## config.mk

```make
export PLATFORM = asap7
export DESIGN_NAME = uart_fifo_core
export DESIGN_NICKNAME = d
export VERILOG_FILES = /design/src/rtl/uart_fifo_core.sv
export SDC_FILE = /design/constraint.sdc
export NUM_CORES = 1
export LEC_CHECK = 0
export BUFFER_PORTS_ARGS = -buffer_cell BUFx3_ASAP7_75t_R
export CAP_MARGIN = 20
export CORE_ASPECT_RATIO = 1.1
export CORE_MARGIN = 0.5
export CORE_UTILIZATION = 50
export CORNER = TC
export DETAILED_ROUTE_END_ITERATION = 10
export PLACE_DENSITY = 0.66
export RECOVER_POWER = 50
export SLEW_MARGIN = 20
export SYNTH_ARGS = -nofsm -noshare
export SYNTH_HDL_FRONTEND = slang
export SYNTH_SLANG_ARGS = --single-unit
```

## constraint.sdc

```tcl
# times in ps, capacitances in fF
create_clock -name clk -period 690 [get_ports clk]
set_input_delay 34.5 -clock clk [delete_from_list [all_inputs] [get_ports clk]]
set_output_delay 34.5 -clock clk [all_outputs]
set_load 0.5 [all_outputs]
```

## src/rtl/uart_fifo_core.sv

```systemverilog
// rtl/uart_fifo_core.sv - UART transceiver with TX/RX FIFOs, baud divisor, parity and sticky errors
`timescale 1ns/1ps

module uart_fifo #(
    parameter int W     = 8,
    parameter int DEPTH = 8
) (
    input  logic         clk,
    input  logic         rst,
    input  logic         push,
    input  logic [W-1:0] push_data,
    input  logic         pop,
    output logic [W-1:0] pop_data,
    output logic         full,
    output logic         empty
);
    localparam int AW = $clog2(DEPTH);
    localparam logic [AW:0] FULL_CNT = (AW+1)'(DEPTH);

    logic [W-1:0]  mem [DEPTH];
    logic [AW-1:0] wr_ptr, rd_ptr;
    logic [AW:0]   count;
    logic          do_push, do_pop;

    assign full     = (count == FULL_CNT);
    assign empty    = (count == '0);
    assign do_push  = push && !full;
    assign do_pop   = pop && !empty;
    assign pop_data = mem[rd_ptr];

    always_ff @(posedge clk or posedge rst) begin
        if (rst) begin
            wr_ptr <= '0;
            rd_ptr <= '0;
            count  <= '0;
        end else begin
            if (do_push) wr_ptr <= wr_ptr + AW'(1);
            if (do_pop)  rd_ptr <= rd_ptr + AW'(1);
            if (do_push && !do_pop)      count <= count + (AW+1)'(1);
            else if (do_pop && !do_push) count <= count - (AW+1)'(1);
        end
    end

    always_ff @(posedge clk) begin
        if (do_push) mem[wr_ptr] <= push_data;
    end
endmodule

module uart_fifo_core #(
    parameter int         DATA_BITS  = 8,
    parameter int         FIFO_DEPTH = 8,
    parameter logic [7:0] DIV_RESET  = 8'd0
) (
    input  logic       clk,
    input  logic       rst,
    input  logic [1:0] address,
    input  logic [7:0] write_data,
    output logic [7:0] read_data,
    input  logic       we,
    input  logic       re,
    output logic       tx,
    input  logic       rx,
    output logic       irq
);
    localparam int DW = DATA_BITS;

    typedef enum logic [2:0] {S_IDLE, S_START, S_DATA, S_PARITY, S_STOP} state_t;

    logic [7:0] div_q;
    logic [5:0] ctrl_q;
    logic       par_err_q, frame_err_q, overrun_q;
    logic       tx_en, rx_en, par_en, par_odd, irq_rx_en, irq_txe_en;
    logic       wr_div, wr_ctrl, wr_data, wr_stat, rd_data;
    logic [7:0] status, rd_mux;

    logic          tx_full, tx_empty, rx_full, rx_empty;
    logic [DW-1:0] tx_head, rx_head;

    assign {irq_txe_en, irq_rx_en, par_odd, par_en, rx_en, tx_en} = ctrl_q;
    assign wr_div  = we && (address == 2'd0);
    assign wr_ctrl = we && (address == 2'd1);
    assign wr_data = we && (address == 2'd2);
    assign wr_stat = we && (address == 2'd3);
    assign rd_data = re && (address == 2'd2);

    // ---------------- transmitter ----------------
    state_t        tx_state, tx_next;
    logic [11:0]   tx_cnt;
    logic [2:0]    tx_idx;
    logic [DW-1:0] tx_shift;
    logic [7:0]    tx_div;
    logic          tx_par_en, tx_par_bit, tx_pop, tx_bit, tx_bit_end, tx_busy;

    assign tx_bit_end = (tx_cnt == {tx_div, 4'hF});
    assign tx_busy    = (tx_state != S_IDLE);

    always_ff @(posedge clk or posedge rst) begin
        if (rst) tx_state <= S_IDLE;
        else     tx_state <= tx_next;
    end

    always_comb begin
        tx_next = tx_state;
        tx_pop  = 1'b0;
        tx_bit  = 1'b1;
        case (tx_state)
            S_IDLE: begin
                if (tx_en && !tx_empty) begin
                    tx_next = S_START;
                    tx_pop  = 1'b1;
                end
            end
            S_START: begin
                tx_bit = 1'b0;
                if (tx_bit_end) tx_next = S_DATA;
            end
            S_DATA: begin
                tx_bit = tx_shift[0];
                if (tx_bit_end && tx_idx == 3'(DW-1)) tx_next = tx_par_en ? S_PARITY : S_STOP;
            end
            S_PARITY: begin
                tx_bit = tx_par_bit;
                if (tx_bit_end) tx_next = S_STOP;
            end
            S_STOP: begin
                if (tx_bit_end) tx_next = S_IDLE;
            end
            default: tx_next = S_IDLE;
        endcase
    end

    // Pin is the state's bit delayed one clock, so tx falls the cycle after the pop.
    always_ff @(posedge clk or posedge rst) begin
        if (rst) begin
            tx         <= 1'b1;
            tx_cnt     <= '0;
            tx_idx     <= '0;
            tx_shift   <= '0;
            tx_div     <= '0;
            tx_par_en  <= 1'b0;
            tx_par_bit <= 1'b0;
        end else begin
            tx <= tx_bit;
            if (tx_pop) begin
                tx_cnt     <= '0;
                tx_idx     <= '0;
                tx_shift   <= tx_head;
                tx_div     <= div_q;
                tx_par_en  <= par_en;
                tx_par_bit <= ^tx_head ^ par_odd;
            end else if (tx_state != S_IDLE) begin
                if (tx_bit_end) begin
                    tx_cnt <= '0;
                    if (tx_state == S_DATA) begin
                        tx_shift <= tx_shift >> 1;
                        tx_idx   <= tx_idx + 3'd1;
                    end
                end else begin
                    tx_cnt <= tx_cnt + 12'd1;
                end
            end
        end
    end

    // ---------------- receiver ----------------
    state_t        rx_state, rx_next;
    logic          rx_s1, rx_s2, rx_prev, rx_begin;
    logic [11:0]   rx_cnt;
    logic [2:0]    rx_idx;
    logic [DW-1:0] rx_shift, rx_word_q;
    logic [7:0]    rx_div;
    logic          rx_par_en, rx_par_odd, rx_push_q;
    logic          rx_half_end, rx_bit_end, rx_par_set, rx_stop_smp, rx_over_set;

    assign rx_half_end = (rx_cnt == {1'b0, rx_div, 3'h7});
    assign rx_bit_end  = (rx_cnt == {rx_div, 4'hF});
    assign rx_par_set  = rx_en && (rx_state == S_PARITY) && rx_bit_end
                         && (rx_s2 != (^rx_shift ^ rx_par_odd));
    assign rx_stop_smp = rx_en && (rx_state == S_STOP) && rx_bit_end;
    assign rx_over_set = rx_push_q && rx_full;

    always_ff @(posedge clk or posedge rst) begin
        if (rst) rx_state <= S_IDLE;
        else     rx_state <= rx_next;
    end

    always_comb begin
        rx_next  = rx_state;
        rx_begin = 1'b0;
        if (!rx_en) begin
            rx_next = S_IDLE;
        end else begin
            case (rx_state)
                S_IDLE: begin
                    if (rx_prev && !rx_s2) begin
                        rx_next  = S_START;
                        rx_begin = 1'b1;
                    end
                end
                S_START:  if (rx_half_end) rx_next = rx_s2 ? S_IDLE : S_DATA;
                S_DATA:   if (rx_bit_end && rx_idx == 3'(DW-1)) rx_next = rx_par_en ? S_PARITY : S_STOP;
                S_PARITY: if (rx_bit_end) rx_next = S_STOP;
                S_STOP:   if (rx_bit_end) rx_next = S_IDLE;
                default:  rx_next = S_IDLE;
            endcase
        end
    end

    always_ff @(posedge clk or posedge rst) begin
        if (rst) begin
            rx_s1      <= 1'b1;
            rx_s2      <= 1'b1;
            rx_prev    <= 1'b1;
            rx_cnt     <= '0;
            rx_idx     <= '0;
            rx_shift   <= '0;
            rx_div     <= '0;
            rx_par_en  <= 1'b0;
            rx_par_odd <= 1'b0;
            rx_push_q  <= 1'b0;
            rx_word_q  <= '0;
        end else begin
            rx_s1     <= rx;
            rx_s2     <= rx_s1;
            rx_prev   <= rx_s2;
            rx_push_q <= rx_stop_smp && rx_s2;
            if (rx_stop_smp) rx_word_q <= rx_shift;
            if (rx_begin) begin
                rx_cnt     <= '0;
                rx_idx     <= '0;
                rx_div     <= div_q;
                rx_par_en  <= par_en;
                rx_par_odd <= par_odd;
            end else if (rx_state == S_START) begin
                rx_cnt <= rx_half_end ? 12'd0 : rx_cnt + 12'd1;
            end else if (rx_state != S_IDLE) begin
                if (rx_bit_end) begin
                    rx_cnt <= '0;
                    if (rx_state == S_DATA) begin
                        rx_shift <= {rx_s2, rx_shift[DW-1:1]};
                        rx_idx   <= rx_idx + 3'd1;
                    end
                end else begin
                    rx_cnt <= rx_cnt + 12'd1;
                end
            end
        end
    end

    // ---------------- FIFOs and register port ----------------
    uart_fifo #(.W(DW), .DEPTH(FIFO_DEPTH)) u_tx_fifo (
        .clk(clk), .rst(rst), .push(wr_data), .push_data(write_data[DW-1:0]),
        .pop(tx_pop), .pop_data(tx_head), .full(tx_full), .empty(tx_empty)
    );

    uart_fifo #(.W(DW), .DEPTH(FIFO_DEPTH)) u_rx_fifo (
        .clk(clk), .rst(rst), .push(rx_push_q), .push_data(rx_word_q),
        .pop(rd_data), .pop_data(rx_head), .full(rx_full), .empty(rx_empty)
    );

    assign status = {tx_busy, overrun_q, frame_err_q, par_err_q, rx_empty, rx_full, tx_empty, tx_full};
    assign irq    = (irq_rx_en && !rx_empty) || (irq_txe_en && tx_empty && !tx_busy);

    always_comb begin
        rd_mux = '0;
        case (address)
            2'd0:    rd_mux = div_q;
            2'd1:    rd_mux = {2'b00, ctrl_q};
            2'd2:    rd_mux = rx_empty ? 8'h00 : 8'(rx_head);
            default: rd_mux = status;
        endcase
    end

    // Error flags: a new event in the same cycle as a write-1-to-clear wins.
    always_ff @(posedge clk or posedge rst) begin
        if (rst) begin
            div_q       <= DIV_RESET;
            ctrl_q      <= '0;
            read_data   <= '0;
            par_err_q   <= 1'b0;
            frame_err_q <= 1'b0;
            overrun_q   <= 1'b0;
        end else begin
            if (wr_div)  div_q  <= write_data;
            if (wr_ctrl) ctrl_q <= write_data[5:0];
            if (re)      read_data <= rd_mux;
            if (wr_stat && write_data[4]) par_err_q   <= 1'b0;
            if (wr_stat && write_data[5]) frame_err_q <= 1'b0;
            if (wr_stat && write_data[6]) overrun_q   <= 1'b0;
            if (rx_par_set)                par_err_q   <= 1'b1;
            if (rx_stop_smp && !rx_s2)     frame_err_q <= 1'b1;
            if (rx_over_set)               overrun_q   <= 1'b1;
        end
    end
endmodule

```

==> flow_summary.ini, run 1 <==
[routing]
via_count = 12000
wl_per_cell_um = 2.10
remaining_drc_errors = 0
firstDrtPassIters = 4
ant_nets = 0
wirelength_mm = 3.47
viasPerCell = 7.26
first_iter_violations = 239

[grt]
grt_max_degree = 68
grt_remaining_overflow = 0
grt_pass1_vias = 10400
grt_pass1_wl_mm = 5.43
track_usage_pct = 10.0

[power_and_ir_drop]
p_leak_nw = 163
p_total_mw = 1.83
ir_drop_mv = 3.20
clkPwrFrac_pct = 22.4
p_seq_share_pct = 38.4
swShare_pct = 31.5
p_comb_share_pct = 39.2
switching_power_mw = 0.576
p_int_mw = 1.25
p_per_area_mw_per_mm2 = 8890

[finish]
nets = 1491
drive_above_1_share_pct = 32.4
final_common_cell = NAND2x1
finalNonFillerCells = 1647
area_delta_synth_final_pct = 9.23
layout_common_cells = NAND2x1 (176), DFFASRHQNx1 (130), TIEHIx1 (130)
antenna_cells = 0

[yosys]
ys_ff_latch = 258
synthesis.area_um2 = 188
yosys.cell_types.count = 41
yosysTopAreaCellShare_pct = 26.2
yosysWarnings = 1
synth_area_leaders = DFFASRHQNx1 (26%), DFFHQNx1 (20%), NAND2x1 (8.2%)
ys_seq_area_share_pct = 46.1
syn-mean-instance-area_um2 = 0.141
synth_top_area_cell = DFFASRHQNx1
syn_inst = 1336

[timing]
finalSetupViolCount = 0
tns_ps = 0
max_freq_mhz = 1910
report.final.slew_viol_count = 45
worstMarginPinSlew_ps = 454
final.setup_skew_ps = 8.35
rsz0062_at_grt = false
max_slew_margin_pct = -42.0
finalCritPeriodShare_pct = 76.1
fin_crit_ps = 525
finalHoldViolCount = 0

[clock_network]
htree_num_levels = 1
cts_tree = done
clock_sinks = 258
numCtsBuffers = 31
clock_latency_ps = 104
clkSlewWorstSetupHoldPaths_ps = 16
cts_hold_buffers = 33
clockBufferDepth = 3
post-cts-setup-buffers = 0
clock-root-buffer = BUFx4
ctsResizeCount = 0

[placed_design]
port_buffers = 24
dp_cells = 1555
detailed_place_hpwl_mm = 2.31
place_congestion = 0.567

[run_status]
failed_checks = slew limit
status = finished with violations

[run]
drv_cap = 0

[critical_path]
cpMaxStageDelayCell = OR5x1
critPathMostFrequentCell = OR3x1
slowest_delay_ps = 101
arrival_ps = 606
required_ps = 771
worstSetupPathType = reg2reg
end_kind = register
worstPathMaxFanout = 18
path_cells = INVx1 > OR5x1 > AND2x4 > OR3x1 > OR3x1 > OR3x1 > OR3x1 > OAI21x1 > AND3x2
start_kind = register

[die]
rows = 75
die-area_um2 = 416
core-area_um2 = 373
initial_core_util_pct = 50.4
io_pins = 25
die_w_um = 19.5
die_h_um = 21.3

[min_path]
hold_path_class = in2reg
==> Yosys cell counts, drive strengths merged <==
library cell	number
AND2	100
AND3	54
AND4	5
AND5	1
AO21	57
AO22	1
AO221	3
AO32	3
AOI21	68
AOI211	1
AOI22	3
BUF	88
DFFASRHQN	130
DFFHQN	128
FA	3
INV	106
NAND2	177
NAND3	1
NOR2	30
NOR3	1
OA21	128
OA211	50
OA22	7
OA222	1
OAI21	22
OAI22	3
OR2	16
OR3	65
OR4	14
OR5	7
TIEHI	1
XNOR2	30
XOR2	32
==> routing by layer <==
layer / global-route usage, % / up-vias / wire (um)
M1: - / 4582 / -
M2: 27.5 / 6743 / 1520
M6: 0 / 0 / 0
M7: 0 / - / 0
M3: 18.7 / 568 / 1610
M4: 1.51 / 57 / 264
M5: 1.73 / 0 / 64
==> power by group through the flow <==
stage	clock (mW)	sequential, mW	combinational [mW]
finish	0.409	0.702	0.716
global route	0.428	0.710	0.750
CTS	0.414	0.702	0.718
detailed placement	0	0.713	0.713
global placement	0	0.713	0.708
floorplan	0	0.680	0.688
==> critical path, delay by kind of cell, from the launching register on <==
kind	cells	cell delay, ps
AOI/OAI and AO/OA	1	17
buffers and inverters	1	37
DFF	1	85
and+or+nand+nor	7	354
==> sequential cells by signal, indices dropped and copies added, names as in the netlist, 4 cells and up <==
signal and flops:
ctrl_q 6, div_q 8, read_data 8, rx_cnt 12, rx_div 8, rx_shift 8
rx_word_q 8, tx_cnt 12, tx_div 8, tx_shift 8, u_rx_fifo.count 4, u_rx_fifo.mem 64
u_tx_fifo.count 4, u_tx_fifo.mem 64
==> cell type report <==
class / instances / area (um2)
fillers: 1964 / 167
flip-flops and latches: 258 / 86.6
multi-input cells: 883 / 90.1
tie cells: 130 / 5.69
well taps: 150 / 4.37
inverters: 106 / 4.64
clock buffers: 57 / 9.19
repair buffers: 63 / 4.80
==> final timing paths <==
path                               to        start  cells after the start  slack (ps)
min reg2reg                     rx_s2        rx_s1                      1          49
max reg2reg                rx_cnt[11]  rx_state[1]                      9         165
max                        rx_cnt[11]  rx_state[1]                      9         165
max in group asynchronous     rx_prev          rst                      7         362
min                         overrun_q           we                      5           8
min in group asynchronous    div_q[1]          rst                      6         109
==> cell families (layout without fill, tap and decap cells) <==
| logic type | after synthesis | after routing | share of synthesized area (%) |
|---|---|---|---|
| flops | 258 | 258 | 46.1 |
| simple gates | 471 | 471 | 22.3 |
| xor+xnor | 62 | 62 | 5.30 |
| buf+inv | 194 | 226 | 6.00 |
| compound gates | 347 | 347 | 20.0 |
| other cells | 1 | 130 | 0.0233 |
| fa+ha+maj | 3 | 3 | 0.326 |
==> metrics by stage <==
step                area [um2]  hold WS, ps  setup WS, ps  util, %
global placement           194         38.8           197     52.0
global route               205         1.24           152     55.1
detailed placement         194         38.7           192     52.0
CTS                        206         1.48           181     55.1
finish                     205         8.22           165     55.1
floorplan                  194         24.1           156        -
No activity file was read; power rests on OpenSTA's default activity.
==> inputs of run 2 (changes only) <==
Clock period 690 ps to 514 ps, I/O delays scaled along.
==> run 2 against run 1 <==
Compared with the run above: the run now ends clean; critical path depth did not move; non-clock buffer count is 31 higher; count of clock-buffer cells in the layout is 4 lower; global-route usage grew 0.25 points; via count rose by 0.44%; worst setup slack lost 110 ps; critical path type unchanged; highest routed layer unchanged.
==> flow_summary.ini, run 2 (synthesis results as in run 1) <==
[run_status]
status = finished, final reports clean

[placed_design]
detailed_place_hpwl_mm = 2.37
port_buffers = 24
placed_cell_area_um2 = 195
place_congestion = 0.570

[finish]
nets = 1522
largest_registers = u_rx_fifo.mem (64), u_tx_fifo.mem (64)
drive_above_1_share_pct = 33.7
finalInstanceArea_um2 = 207
layout_common_cells = NAND2x1 (176), DFFASRHQNx1 (130), TIEHIx1 (130)
area_delta_synth_final_pct = 9.88
fillers = 1985
final_common_cell = NAND2x1
antenna_cells = 0

[critical_path]
path_depth = 9
start_kind = register
cp_top_family = simple AND/OR/NAND/NOR gates
rr_endpoint = rx_cnt[11]
worstPathMaxFanout = 9
r2r_slack_ps = 56
end_kind = register
path_cells = INVx1 > OR5x1 > AND2x4 > OR3x1 > OR3x1 > OR3x1 > OR3x1 > OAI21x1 > AND3x2
endpoint = rx_cnt[11]
crit_start = rx_state[1]
reg2reg_depth = 9
required_ps = 595
worstSetupPathType = reg2reg
cpMaxStageDelayCell = DFFASRHQNx1
critPathMostFrequentCell = OR3x1
critPathBufInv = 1
slowest_delay_ps = 87
arrival_ps = 540
reg2reg_from = rx_state[1]

[routing]
wirelength_mm = 3.49
wl_per_cell_um = 2.08
wl_m3_mm = 1.69
remaining_drc_errors = 0
first_iter_violations = 269
dr_wl_m4_um = 273
firstDrtPassIters = 4
via_count = 12000
viasPerCell = 7.15
wl_m2_mm = 1.46
ant_nets = 0

[power_and_ir_drop]
ir_drop_mv = 4.26
p_leak_nw = 164
p_seq_share_pct = 38.7
p_comb_share_pct = 41.0
clkPwrFrac_pct = 20.2
p_total_mw = 2.41
swShare_pct = 32.3
p_per_area_mw_per_mm2 = 11700
switching_power_mw = 0.780
p_int_mw = 1.63

[timing]
report.final.slew_viol_count = 0
tns_ps = 0
final.setup_skew_ps = 8.64
max_slew_margin_pct = 48.7
fin_crit_ps = 458
rsz0062_at_grt = false
finalSetupViolCount = 0
finalHoldViolCount = 0
worstMarginPinSlew_ps = 164
finalCritPeriodShare_pct = 89.1
max_freq_mhz = 2180

[die]
io_pins = 25
initial_core_util_pct = 50.4
die_h_um = 21.3
core-area_um2 = 373
die_w_um = 19.5
rows = 75
die-area_um2 = 416

[clock_network]
clkSlewWorstSetupHoldPaths_ps = 16
ctsResizeCount = 0
clockBufferDepth = 3
clock_sinks = 258
clock-root-buffer = BUFx4
numCtsBuffers = 31
htree_num_levels = 1
cts_tree = done
clock_latency_ps = 104

[min_path]
hold_path_class = in2reg

[grt]
grt_remaining_overflow = 0
grt_max_degree = 49
track_usage_pct = 10.3
grt_pass1_vias = 10800
grt_pass1_wl_mm = 5.61

[run]
drv_cap = 0
run 2: cell types whose count changed in the layout (fill, tap and decap cells not counted):
cell,delta
BUFx4f,+12
BUFx10,-4
INVx3,+3
BUFx8,-12
BUFx2,+24
BUFx6f,+2
BUFx3,+5
INVx1,+1
run 2: power by group through the flow:
| stage | Clock, mW | Combinational [mW] | Sequential, mW |
|---|---|---|---|
| finish | 0.487 | 0.990 | 0.934 |
| global route | 0.513 | 1.04 | 0.946 |
| CTS | 0.495 | 0.995 | 0.935 |
| detailed placement | 0 | 0.977 | 0.950 |
| global placement | 0 | 0.969 | 0.950 |
| floorplan | 0 | 0.924 | 0.913 |
run 2: area by class of cell:
| class | count | area, um2 | area share, % |
|---|---|---|---|
| well taps | 150 | 4.37 | 2.12 |
| clock inverters | 4 | 0.262 | 0.127 |
| inverters | 106 | 4.64 | 2.24 |
| flip-flops and latches | 258 | 86.6 | 41.9 |
| clock buffers | 53 | 7.67 | 3.71 |
| repair buffers | 94 | 7.28 | 3.52 |
| tie cells | 130 | 5.69 | 2.75 |
| multi-input cells | 883 | 90.1 | 43.6 |
run 2: routing by layer:
metal | share of wire [%] | GRT usage (%) | vias up
M4 | 7.8 | 1.44 | 53
M1 | - | - | 4643
M5 | 1.7 | 1.71 | 0
M7 | 0 | 0 | -
M3 | 48 | 20.4 | 513
M6 | 0 | 0 | 0
M2 | 42 | 26.8 | 6794
run 2: worst min-delay path by stage:
stage / from / end / slack (ps) / depth (start not counted)
after floorplan: rx / rx_s1 / 15 / 0
after global routing: rx / rx_s1 / 1 / 6
final: address[1] / read_data[7] / 6 / 5
after detailed placement: rx / rx_s1 / 30 / 1
after CTS: address[1] / read_data[7] / 1 / 5
after global placement: rx / rx_s1 / 30 / 1
run 2: tightest hold or removal path: cells and delay by family:
kind	cells	cell delay, ps
AOI/OAI and AO/OA	2	34
and+or+nand+nor	1	20
buffers and inverters	2	41
run 2: through the flow:
stage / hold WS (ps) / worst slack (ps) / util [%] / std cells
floorplan: 15.3 / 97.6 / - / 1465
global placement: 29.9 / 83.7 / 52.3 / 1566
detailed placement: 29.9 / 79.7 / 52.3 / 1566
CTS: 1.01 / 72.8 / 55.5 / 1676
global route: 1.44 / 49.5 / 55.4 / 1678
finish: 6.25 / 55.9 / 55.4 / 1678
run 2: repair_timing:
action,4_1_cts,5_1_grt
setup buffers,0,0
hold endpoints to repair,144,0
hold buffers,53,0
